<file path="src/rtl/antirrebote_boton_pkg.sv">
// rtl/antirrebote_boton_pkg.sv - shared constants and state encoding for button conditioning stages
`timescale 1ns/1ps
package antirrebote_boton_pkg;

    // Debouncer FSM encoding, shared by every button stage
    typedef enum logic [1:0] {
        IDLE         = 2'b00,
        WAIT_PRESS   = 2'b01,
        PRESSED      = 2'b10,
        WAIT_RELEASE = 2'b11
    } estado_t;

    localparam int CLK_HZ              = 50_000_000;
    // 10 ms of stability at the system clock
    localparam int DEBOUNCE_CYCLES_DEF = CLK_HZ / 100;

    // True when a counter of width w can reach n-1 without wrapping
    function automatic bit cnt_w_ok(input int w, input int n);
        return (64'(1) << w) >= 64'(n);
    endfunction

endpackage

</file>
<file path="src/rtl/antirrebote_boton_sincronizador_2ff.sv">
// rtl/antirrebote_boton_sincronizador_2ff.sv - generic 1-bit two-flop synchronizer
`timescale 1ns/1ps
module sincronizador_2ff (
    input  logic clk,
    input  logic rst,
    input  logic d,
    output logic q
);

    logic meta;

    // Two-stage chain; only q is safe to use in the clk domain
    always_ff @(posedge clk or negedge rst) begin
        if (!rst) begin
            meta <= 1'b0;
            q    <= 1'b0;
        end else begin
            meta <= d;
            q    <= meta;
        end
    end

endmodule

</file>
<file path="src/rtl/antirrebote_boton.sv">
// rtl/antirrebote_boton.sv - push-button synchronizer, debouncer and press/release strobe generator
`timescale 1ns/1ps
module antirrebote_boton
    import antirrebote_boton_pkg::*;
#(
    parameter int DEBOUNCE_CYCLES = DEBOUNCE_CYCLES_DEF,
    parameter int CNT_W           = 19
) (
    input  logic clk,
    input  logic rst,
    input  logic btn_in,
    output logic btn_level,
    output logic btn_pulse,
    output logic btn_release
);

    generate
        if (DEBOUNCE_CYCLES < 1 || !cnt_w_ok(CNT_W, DEBOUNCE_CYCLES)) begin : g_param_err
            $error("antirrebote_boton: DEBOUNCE_CYCLES must be >= 1 and fit in CNT_W bits");
        end
    endgenerate

    localparam logic [CNT_W-1:0] CNT_LIMIT = CNT_W'(DEBOUNCE_CYCLES - 1);

    logic             s;
    estado_t          estado, estado_sig;
    logic [CNT_W-1:0] cnt, cnt_sig;
    logic             level_sig, pulse_sig, release_sig;
    logic             fin_cuenta;

    sincronizador_2ff u_sync (
        .clk (clk),
        .rst (rst),
        .d   (btn_in),
        .q   (s)
    );

    assign fin_cuenta = (cnt == CNT_LIMIT);

    // State, stability counter and registered outputs
    always_ff @(posedge clk or negedge rst) begin
        if (!rst) begin
            estado      <= IDLE;
            cnt         <= '0;
            btn_level   <= 1'b0;
            btn_pulse   <= 1'b0;
            btn_release <= 1'b0;
        end else begin
            estado      <= estado_sig;
            cnt         <= cnt_sig;
            btn_level   <= level_sig;
            btn_pulse   <= pulse_sig;
            btn_release <= release_sig;
        end
    end

    // Next state: a change must persist for DEBOUNCE_CYCLES before it is accepted;
    // any reversal during a WAIT state drops back without touching the level
    always_comb begin
        estado_sig  = estado;
        cnt_sig     = cnt;
        level_sig   = btn_level;
        pulse_sig   = 1'b0;
        release_sig = 1'b0;
        case (estado)
            IDLE: begin
                if (s) begin
                    estado_sig = WAIT_PRESS;
                    cnt_sig    = '0;
                end
            end
            WAIT_PRESS: begin
                if (!s) begin
                    estado_sig = IDLE;
                end else if (fin_cuenta) begin
                    estado_sig = PRESSED;
                    level_sig  = 1'b1;
                    pulse_sig  = 1'b1;
                end else begin
                    cnt_sig = cnt + CNT_W'(1);
                end
            end
            PRESSED: begin
                if (!s) begin
                    estado_sig = WAIT_RELEASE;
                    cnt_sig    = '0;
                end
            end
            WAIT_RELEASE: begin
                if (s) begin
                    estado_sig = PRESSED;
                end else if (fin_cuenta) begin
                    estado_sig  = IDLE;
                    level_sig   = 1'b0;
                    release_sig = 1'b1;
                end else begin
                    cnt_sig = cnt + CNT_W'(1);
                end
            end
            default: begin
                estado_sig = IDLE;
                level_sig  = 1'b0;
            end
        endcase
    end

endmodule

</file>
<file path="config.mk">
export PLATFORM = asap7
export DESIGN_NAME = antirrebote_boton
export DESIGN_NICKNAME = d
export VERILOG_FILES = /design/src/rtl/antirrebote_boton_pkg.sv /design/src/rtl/antirrebote_boton_sincronizador_2ff.sv /design/src/rtl/antirrebote_boton.sv
export SDC_FILE = /design/constraint.sdc
export NUM_CORES = 1
export LEC_CHECK = 0
export BUFFER_PORTS_ARGS = -buffer_cell BUFx2_ASAP7_75t_R
export CAP_MARGIN = 20
export CORE_ASPECT_RATIO = 0.5
export CORE_UTILIZATION = 55
export CORNER = TC
export CTS_CLUSTER_SIZE = 24
export DETAILED_ROUTE_END_ITERATION = 10
export PLACE_DENSITY = 0.77
export SYNTH_ARGS = -nofsm -noshare
export SYNTH_HDL_FRONTEND = slang
export SYNTH_SLANG_ARGS = --single-unit
</file>
<file path="constraint.sdc">
# times in ps, capacitances in fF
create_clock -name clk -period 290 [get_ports clk]
set_input_delay 0 -clock clk [delete_from_list [all_inputs] [get_ports clk]]
set_output_delay 0 -clock clk [all_outputs]
set_load 2 [all_outputs]
</file>
==> flow_metrics.py, run 1 <==
metrics = {
    "yosys": {
        "synth_cell_type_count": 28,
        "ys.warnings.count": 1,
        "syn_avg_cell_area_um2": 0.1436,
        "yosys.area_share.simple": 0.2283,
        "synth_comb_area_leader": "simple AND/OR/NAND/NOR gates",
        "synth_adder_area_share": 0,
        "synth_xor_area_frac": 0.01611,
        "synth_compound_area_frac": 0.2108,
        "syn_area_um2": 20.82,
        "ys_ff_latch": 26,
        "ys_seq_area_frac": 0.4734,
        "postSynthCellCount": 145,
    },
    "timing": {
        "final_hold_viol_count": 0,
        "holdWs_ps": 5.266,
        "maxSlewViolCount": 0,
        "relSlewSlack": 0.6540,
        "setup_tns_ps": -62.30,
        "min_period_ps": 302.5,
        "clock_skew_ps": 5.860,
        "fmax_ghz": 3.306,
        "fin_ws_ps": -12.52,
        "setup_viol": 10,
        "grt_setup_unrepaired": "yes",
        "worstMarginPinSlew_ps": 110.7,
        "fin_crit_sh": 1.043,
    },
    "place": {
        "dpl.hpwl_um": 279.6,
        "port_buffers": 5,
        "gp_congestion": 0.5376,
        "dp.cells": 223,
        "dpl-instance-area_um2": 24.76,
    },
    "route": {
        "wl_m2_um": 143,
        "top_layer": "M5",
        "vias": 1648,
        "drc": 0,
        "first_iter_violations": 59,
        "wl_m4_um": 56,
        "first_pass_iters": 4,
        "wl_per_cell_um": 1.640,
        "routed_via_density": 6.672,
        "final_antenna_net_count": 0,
        "finalWirelength_um": 405,
        "wl_m3_um": 200,
    },
    "layout": {
        "fin_area_um2": 27.00,
        "syn_to_final_growth_pct": 29.69,
        "num_antenna_cells": 0,
        "fillers": 174,
        "fin_nets": 221,
        "final_util": 0.7717,
        "final_cells": 247,
        "drive_above_1_share": 0.3594,
    },
    "critical_path": {
        "start_kind": "register",
        "required_ps": 328,
        "r2r_end": "cnt[5]$_DFFE_PN0P_",
        "reg2reg_slack_ps": -13,
        "path_max_fanout": 9,
        "worst_setup_path_end_kind": "register",
        "path_class": "reg -> reg",
        "r2r_start": "cnt[2]$_DFFE_PN0P_",
        "rr_worst_depth": 8,
        "arrival_ps": 340,
    },
    "global_routing": {
        "grt_max_degree": 27,
        "grt_overflow": 0,
        "grt_pass1_wl_um": 668,
        "grt_pass1_vias": 1447,
        "grtUsageTotal": 0.07706,
    },
    "clocking": {
        "cts_inserted_buffers": 3,
        "cts-root-buf": "BUFx2",
        "clock-sinks": 26,
        "clockBufferDepth": 2,
        "cts_max_level": 1,
        "cts_tree": "built",
        "clk_latency_ps": 52,
        "clk_pin_slew_worst_paths_ps": 46,
    },
    "floorplanning": {
        "num_rows": 15,
        "die_w_um": 10.70,
        "die_y_um": 6.351,
        "core_area_um2": 34.99,
        "initial_core_util": 0.5950,
        "fp.dieArea_um2": 67.96,
        "ios": 6,
    },
    "status": {
        "violations": "setup timing",
        "outcome": "complete, but fails checks",
    },
    "run": {
        "maxCapViolations": 0,
    },
    "min_path": {
        "hp-class": "in -> async",
    },
    "pwr": {
        "pwr_density_cell_nw_per_um2": 7483,
        "peakVddDrop_uv": 2917,
        "p_leak_uw": 0.02198,
    },
}
-- routing by layer --
layer,up-vias,track usage
M1,622,-
M2,895,0.1869
M3,125,0.1474
M4,6,0.03354
M5,0,0.01010
M6,0,0
M7,-,0
-- layout by cell type (no fill, tap or decap), drive strengths merged, types with 6 or more instances in the layout --
| cell | count |
|---|---|
| INV | 21 |
| NOR2 | 10 |
| BUF | 53 |
| OR3 | 9 |
| DFFASRHQN | 26 |
| AO21 | 8 |
| TIEHI | 26 |
| OA21 | 10 |
| AOI21 | 6 |
-- worst max-delay path: stages, from the launching register on --
cell         delay, ps
DFFASRHQNx1         70
BUFx3               25
OR4x1               44
NOR2x1              16
AND3x1              30
AO21x2              34
INVx4               17
OA211x2             39
NOR2x1              12
-- state kept, by name (all words and copies together), names as in the netlist --
name / flops
btn_level: 1
btn_pulse: 1
btn_release: 1
cnt: 19
estado: 2
u_sync.meta: 1
u_sync.q: 1
-- area by class of cell --
type / instances / area (um2) / area share
repair buffers: 49 / 4.228 / 0.1566
flip-flops and latches: 26 / 9.856 / 0.3650
tie cells: 26 / 1.137 / 0.04212
well taps: 30 / 0.8748 / 0.03240
clock buffers: 4 / 0.3937 / 0.01458
multi-input cells: 91 / 9.550 / 0.3537
inverters: 21 / 0.9623 / 0.03564
-- cells in the mapped netlist (all sizes together) --
cell / n / area share
OR2: 5 / 0.021
NOR2: 10 / 0.042
OR4: 5 / 0.025
OR5: 2 / 0.011
AOI22: 1 / 0.0070
AO221: 2 / 0.014
DFFASRHQN: 26 / 0.47
OA211: 3 / 0.017
AO21: 8 / 0.034
XNOR2: 2 / 0.016
OAI21: 5 / 0.028
AND2: 2 / 0.0084
NAND2: 5 / 0.021
NOR3: 1 / 0.0077
AND5: 4 / 0.022
AND3: 3 / 0.013
AND4: 4 / 0.020
INV: 21 / 0.045
OAI22: 4 / 0.028
OA21: 10 / 0.049
BUF: 6 / 0.025
AOI21: 6 / 0.034
OR3: 9 / 0.038
TIEHI: 1 / 0.0021
-- cells by family (layout without fill, tap and decap cells) --
| kind of cell | after synthesis | count (layout) |
|---|---|---|
| buffers and inverters | 27 | 74 |
| other | 1 | 26 |
| flip-flops | 26 | 26 |
| XOR/XNOR | 2 | 2 |
| AND/OR/NAND/NOR | 50 | 50 |
| AO/OA/AOI/OAI | 39 | 39 |
-- power by group --
group | internal, uW | switching (uW)
Clock | 22.3 | 32.4
Sequential | 75.7 | 4.84
Combinational | 35.2 | 31.6
-- per-stage QoR --
step / power [uW] / worst slack [ps]
4_1_cts: 196.7 / -8.513
2_1_floorplan: 118.6 / -32.10
5_1_grt: 207.1 / -16.66
6_report: 202.0 / -12.52
3_5_place_dp: 134.2 / -17.44
3_3_place_gp: 132.7 / -9.465
-- worst max path at each step --
stage | start | end | slack [ps] | depth (start not counted)
2_1_floorplan | cnt[4]$_DFFE_PN0P_ | cnt[18]$_DFFE_PN0P_ | -32 | 6
4_1_cts | cnt[2]$_DFFE_PN0P_ | cnt[1]$_DFFE_PN0P_ | -9 | 8
3_5_place_dp | cnt[3]$_DFFE_PN0P_ | cnt[18]$_DFFE_PN0P_ | -17 | 6
5_1_grt | cnt[2]$_DFFE_PN0P_ | cnt[5]$_DFFE_PN0P_ | -17 | 8
6_report | cnt[2]$_DFFE_PN0P_ | cnt[5]$_DFFE_PN0P_ | -13 | 8
3_3_place_gp | cnt[3]$_DFFE_PN0P_ | cnt[18]$_DFFE_PN0P_ | -9 | 6
-- timing repair --
item | CTS | global route
pin swaps | 7 | 8
resized for setup | 3 | 3
endpoints found under the setup margin | 14 | 19
hold buffers | 7 | 0
setup buffers | 10 | 3
hold endpoints to repair | 27 | 0
Note: power is estimated with default switching activity, not from simulation.
==> run 2, diff against run 1 <==
--- a/config.mk
+++ b/config.mk
@@ -5,14 +5,14 @@
 export SDC_FILE = /design/constraint.sdc
 export NUM_CORES = 1
 export LEC_CHECK = 0
+export ABC_AREA = 1
 export BUFFER_PORTS_ARGS = -buffer_cell BUFx2_ASAP7_75t_R
 export CAP_MARGIN = 20
 export CORE_ASPECT_RATIO = 0.5
-export CORE_UTILIZATION = 55
+export CORE_UTILIZATION = 38
 export CORNER = TC
 export CTS_CLUSTER_SIZE = 24
 export DETAILED_ROUTE_END_ITERATION = 10
-export PLACE_DENSITY = 0.77
 export SYNTH_ARGS = -nofsm -noshare
 export SYNTH_HDL_FRONTEND = slang
 export SYNTH_SLANG_ARGS = --single-unit
==> flow_metrics.py, run 2 <==
metrics = {
    "run": {
        "maxCapViolations": 0,
    },
    "yosys": {
        "synth_area_leaders": "DFFASRHQNx1 (32%), OAI21x1 (14%), NAND2x1 (9.6%)",
        "syn_avg_cell_area_um2": 0.1351,
        "syn_area_um2": 31.07,
        "yosys-top-cells-count": "OAI21x1 (36), NAND2x1 (34), INVx1 (29)",
        "postSynthCellCount": 230,
        "synthArstFlopShare": 1.000,
        "synthFlopType": "DFFASRHQNx1",
        "ys.warnings.count": 1,
        "ys_seq_area_frac": 0.3172,
        "synth_most_common_cell": "OAI21x1",
        "synth_top_area_frac": 0.3172,
        "ys_ff_latch": 26,
        "synth_cell_type_count": 27,
        "yosys.area.top_type": "DFFASRHQNx1",
    },
    "layout": {
        "final_cell_mix": "OAI21x1 (36), NAND2x1 (34), INVx1 (29), DFFASRHQNx1 (26), TIEHIx1 (26)",
        "fin_area_um2": 35.56,
        "syn_to_final_growth_pct": 14.45,
        "final_cells": 331,
        "num_antenna_cells": 0,
        "biggestRegsByFlops": "cnt x19, estado x2",
        "regMostFlops": "cnt",
        "largest_reg_flops": 19,
        "fin_nets": 290,
        "drive_above_1_share": 0.2807,
        "final_common_cell": "OAI21x1",
    },
    "timing": {
        "fin_crit_sh": 0.9341,
        "grt_setup_unrepaired": "no",
        "setup_viol": 0,
        "holdWs_ps": 5.158,
        "clock_skew_ps": 3.862,
        "fmax_ghz": 3.691,
        "relSlewSlack": 0.6196,
        "final_hold_viol_count": 0,
        "worstMarginPinSlew_ps": 121.7,
        "setup_tns_ps": 0,
        "maxSlewViolCount": 0,
        "min_period_ps": 270.9,
    },
    "place": {
        "dpl.hpwl_um": 443.4,
        "dp.cells": 321,
        "port_buffers": 5,
        "dpl-instance-area_um2": 34.74,
        "gp_congestion": 0.5314,
    },
    "floorplanning": {
        "die_y_um": 8.394,
        "fp.dieArea_um2": 124.1,
        "initial_core_util": 0.3926,
        "core_area_um2": 79.14,
        "ios": 6,
        "die_w_um": 14.79,
        "num_rows": 23,
    },
    "critical_path": {
        "crit_path_start": "cnt[1]$_DFFE_PN0P_",
        "path_depth": 8,
        "rr_worst_depth": 8,
        "r2r_end": "cnt[14]$_DFFE_PN0P_",
        "cp_slowest_cell": "DFFASRHQNx1",
        "reg2reg_slack_ps": 19,
        "cpLargestDelayFamily": "simple AND/OR/NAND/NOR gates",
        "required_ps": 330,
        "path_class": "reg -> reg",
        "r2r_start": "cnt[1]$_DFFE_PN0P_",
        "crit_end": "cnt[14]$_DFFE_PN0P_",
        "path_cells": "NOR2x2, NAND2x2, NOR2x2, NAND3x2, NOR2x2, NOR2x1, NAND2x1, NAND2x2",
        "crit_buf_inv": 0,
        "path_max_fanout": 8,
        "start_kind": "register",
        "critPathMostFrequentCell": "NOR2x2",
        "critical_path.max_stage_delay_ps": 73,
        "arrival_ps": 311,
        "worst_setup_path_end_kind": "register",
    },
    "route": {
        "wl_m4_um": 34,
        "finalWirelength_um": 571,
        "first_iter_violations": 28,
        "drc": 0,
        "wl_m3_um": 274,
        "wl_per_cell_um": 1.725,
        "vias": 2047,
        "top_layer": "M5",
        "final_antenna_net_count": 0,
        "routed_via_density": 6.184,
        "wl_m2_um": 258,
        "first_pass_iters": 3,
    },
    "clocking": {
        "clock-sinks": 26,
        "cts_tree": "built",
        "cts-root-buf": "BUFx4",
        "cts_inserted_buffers": 3,
        "cts_max_level": 1,
        "clk_pin_slew_worst_paths_ps": 29,
        "clk_latency_ps": 56,
        "cts_setup_buffers": 0,
        "clockBufferDepth": 2,
    },
    "global_routing": {
        "grtUsageTotal": 0.06107,
        "grt_max_degree": 27,
        "grt_overflow": 0,
        "grt_pass1_vias": 1965,
        "grt_pass1_wl_um": 947,
    },
    "min_path": {
        "hp-class": "in -> async",
    },
    "pwr": {
        "pwr_density_cell_nw_per_um2": 4561,
        "p_leak_uw": 0.02798,
        "peakVddDrop_uv": 2445,
    },
    "status": {
        "outcome": "finished, final reports clean",
    },
}
run 2: worst min-delay path by stage:
stage,start,end,slack (ps),cells past startpoint
6_report,rst,btn_release$_DFF_PN0_,5,4
5_1_grt,rst,btn_release$_DFF_PN0_,10,4
4_1_cts,rst,btn_release$_DFF_PN0_,7,4
3_5_place_dp,btn_in,u_sync.meta$_DFF_PN0_,6,1
3_3_place_gp,btn_in,u_sync.meta$_DFF_PN0_,5,1
2_1_floorplan,rst,btn_level$_DFFE_PN0P_,-21,0
run 2: layout make-up:
cell class | instances | area (um2)
tie cells | 26 | 1.137
flip-flops and latches | 26 | 9.856
well taps | 46 | 1.341
repair buffers | 33 | 2.829
inverters | 35 | 1.691
clock buffers | 3 | 0.3062
multi-input cells | 162 | 18.40
fillers | 407 | 43.58
run 2: report_power, final:
part | total [uW] | internal, uW | switching [uW]
Sequential | 71.6 | 67.5 | 4.06
Clock | 52.2 | 19.1 | 33.1
Combinational | 38.5 | 15.1 | 23.3
run 2: worst min-delay path, delay by kind of cell:
kind | cells | cell delay [ps]
buffers and inverters | 4 | 100
run 2: timing repair:
item | 4_1_cts | 5_1_grt
hold buffers | 7 | 0
endpoints found under the hold margin | 27 | 0
resized for setup | 0 | 0
run 2: cell families after synthesis:
group           count (synthesis)  share of synthesized area
simple gates                  104                     0.3740
compound gates                 51                     0.1821
buf+inv                        41                    0.08916
flops                          26                     0.3172
xor+xnor                        7                    0.03613
other cells                     1                   0.001408
run 2: per-stage QoR:
stage                     setup WS [ps]  power, uW    util
after detailed placement          18.37      110.7  0.4390
after CTS                         17.76      162.9  0.4493
after floorplan                   29.69      102.1       -
after global routing              7.076      167.4  0.4493
after global placement            22.43      110.6  0.4390
final                             19.10      162.2  0.4493
run 2: metal layers:
layer | vias to the layer above | global-route usage
M1 | 798 | -
M2 | 1174 | 0.1562
M3 | 71 | 0.1202
M4 | 4 | 0.01132
M5 | 0 | 0.007426
M6 | 0 | 0
M7 | - | 0
==> run 3, diff against run 2 <==
--- a/config.mk
+++ b/config.mk
@@ -9,7 +9,7 @@
 export BUFFER_PORTS_ARGS = -buffer_cell BUFx2_ASAP7_75t_R
 export CAP_MARGIN = 20
 export CORE_ASPECT_RATIO = 0.5
-export CORE_UTILIZATION = 38
+export CORE_UTILIZATION = 35
 export CORNER = TC
 export CTS_CLUSTER_SIZE = 24
 export DETAILED_ROUTE_END_ITERATION = 10
==> flow_metrics.py, run 3 (synthesized netlist as in run 2, its figures left out) <==
metrics = {
    "route": {
        "wl_per_cell_um": 1.745,
        "wl_m2_um": 251,
        "final_antenna_net_count": 0,
        "routed_via_density": 6.207,
        "vias": 2067,
        "wl_m3_um": 278,
        "wl_m4_um": 44,
        "drc": 0,
        "first_pass_iters": 3,
        "finalWirelength_um": 581,
        "first_iter_violations": 20,
    },
    "layout": {
        "num_antenna_cells": 0,
        "fin_area_um2": 35.56,
        "regMostFlops": "cnt",
        "final_common_cell": "OAI21x1",
        "largest_reg_flops": 19,
        "fin_nets": 290,
        "final_cell_mix": "OAI21x1 (36), NAND2x1 (34), INVx1 (29), DFFASRHQNx1 (26), TIEHIx1 (26)",
        "drive_above_1_share": 0.2807,
        "biggestRegsByFlops": "cnt x19, estado x2",
        "syn_to_final_growth_pct": 14.45,
    },
    "pwr": {
        "p_sw_uw": 60.60,
        "clkPwrFrac": 0.323,
        "seqPwrFrac": 0.446,
        "p_sw_frac": 0.3740,
        "pwr_density_cell_nw_per_um2": 4557,
        "intPower_uw": 101.4,
        "peakVddDrop_uv": 1814,
        "finalPower_uw": 162.1,
        "comb_power_share": 0.231,
        "p_leak_uw": 0.02789,
    },
    "global_routing": {
        "grtUsageTotal": 0.05739,
        "grt_pass1_vias": 2007,
        "grt_overflow": 0,
        "grt_pass1_wl_um": 963,
        "grt_max_degree": 27,
    },
    "timing": {
        "worstMarginPinSlew_ps": 121.2,
        "fin_crit_sh": 0.9364,
        "setup_tns_ps": 0,
        "fmax_ghz": 3.682,
        "relSlewSlack": 0.6213,
        "min_period_ps": 271.6,
        "maxSlewViolCount": 0,
        "grt_setup_unrepaired": "no",
        "setup_viol": 0,
        "fin_ws_ps": 18.43,
        "final_hold_viol_count": 0,
        "clock_skew_ps": 4.518,
    },
    "clocking": {
        "clockBufferDepth": 2,
        "cts-root-buf": "BUFx4",
        "cts_inserted_buffers": 3,
        "cts_tree": "built",
        "clk_pin_slew_worst_paths_ps": 27,
        "cts_max_level": 1,
        "clk_latency_ps": 56,
        "clock-sinks": 26,
    },
    "floorplanning": {
        "die_y_um": 8.662,
        "initial_core_util": 0.3609,
        "fp.dieArea_um2": 132.7,
        "die_w_um": 15.32,
        "ios": 6,
        "num_rows": 24,
        "core_area_um2": 86.08,
    },
    "critical_path": {
        "r2r_end": "cnt[14]$_DFFE_PN0P_",
        "crit_path_start": "cnt[1]$_DFFE_PN0P_",
        "path_class": "reg -> reg",
        "start_kind": "register",
        "worst_setup_path_end_kind": "register",
        "rr_worst_depth": 8,
        "crit_end": "cnt[14]$_DFFE_PN0P_",
        "r2r_start": "cnt[1]$_DFFE_PN0P_",
        "path_max_fanout": 8,
        "reg2reg_slack_ps": 18,
        "required_ps": 330,
        "arrival_ps": 312,
    },
    "place": {
        "dpl-instance-area_um2": 34.74,
        "dpl.hpwl_um": 448.6,
        "gp_congestion": 0.5298,
        "place_ws_ps": 21.49,
        "port_buffers": 5,
    },
    "status": {
        "outcome": "finished, final reports clean",
    },
    "run": {
        "maxCapViolations": 0,
    },
    "min_path": {
        "hp-class": "in -> async",
    },
}
-- run 3: cell count changes in the layout (fill, tap and decap cells not counted) --
cell,previous run,this run
BUFx3,19,20
BUFx6f,2,1
-- run 3: timing repair --
action	CTS	global route
hold buffers	7	0
gates resized for setup	0	0
endpoints found under the hold margin	27	0
setup buffers	0	0
-- run 3: layout make-up --
type | count | area, um2
Tie cell | 26 | 1.137
Fill cell | 447 | 50.52
Inverter | 35 | 1.691
Sequential cell | 26 | 9.856
Multi-Input combinational cell | 162 | 18.40
Clock buffer | 3 | 0.3062
Timing Repair Buffer | 33 | 2.770
Tap cell | 48 | 1.400
-- run 3: worst min-delay path by stage --
stage           start                     to  slack, ps  cells past startpoint
2_1_floorplan     rst  btn_level$_DFFE_PN0P_        -21                      0
3_3_place_gp   btn_in  u_sync.meta$_DFF_PN0_          5                      1
3_5_place_dp   btn_in  u_sync.meta$_DFF_PN0_          6                      1
4_1_cts        btn_in  u_sync.meta$_DFF_PN0_          8                      5
5_1_grt        btn_in  u_sync.meta$_DFF_PN0_         10                      5
6_report          rst    cnt[16]$_DFFE_PN0P_          7                      4
-- run 3: routing by layer --
layer | GRT usage | vias to the layer above | share of wire
M6 | 0 | 0 | 0
M5 | 0.008855 | 0 | 0.010
M7 | 0 | - | 0
M1 | - | 798 | -
M2 | 0.1479 | 1186 | 0.43
M4 | 0.01032 | 4 | 0.076
M3 | 0.1107 | 79 | 0.48
-- run 3: power by group through the flow --
stage                     sequential [uW]  combinational, uW  clock, uW
after floorplan                      75.2               27.0          0
after global placement               74.4               35.8          0
after detailed placement             74.5               36.1          0
after CTS                            72.4               37.6       53.5
after global routing                 72.5               39.8       55.3
final                                72.3               37.5       52.3
-- run 3: worst max-delay path, stage by stage (launching register included) --
cell and delay [ps]:
DFFASRHQNx1 73, NOR2x2 24, NAND2x2 40, NOR2x2 34, NAND3x2 25, NOR2x2 15
NOR2x1 15, NAND2x1 14, NAND2x2 12
-- run 3: per-stage QoR --
stage	hold slack, ps	utilization	cells
after floorplan	-21.16	-	255
after global placement	5.385	0.4036	323
after detailed placement	5.508	0.4036	323
final	7.200	0.4131	333
after CTS	7.611	0.4131	333
after global routing	9.524	0.4131	333
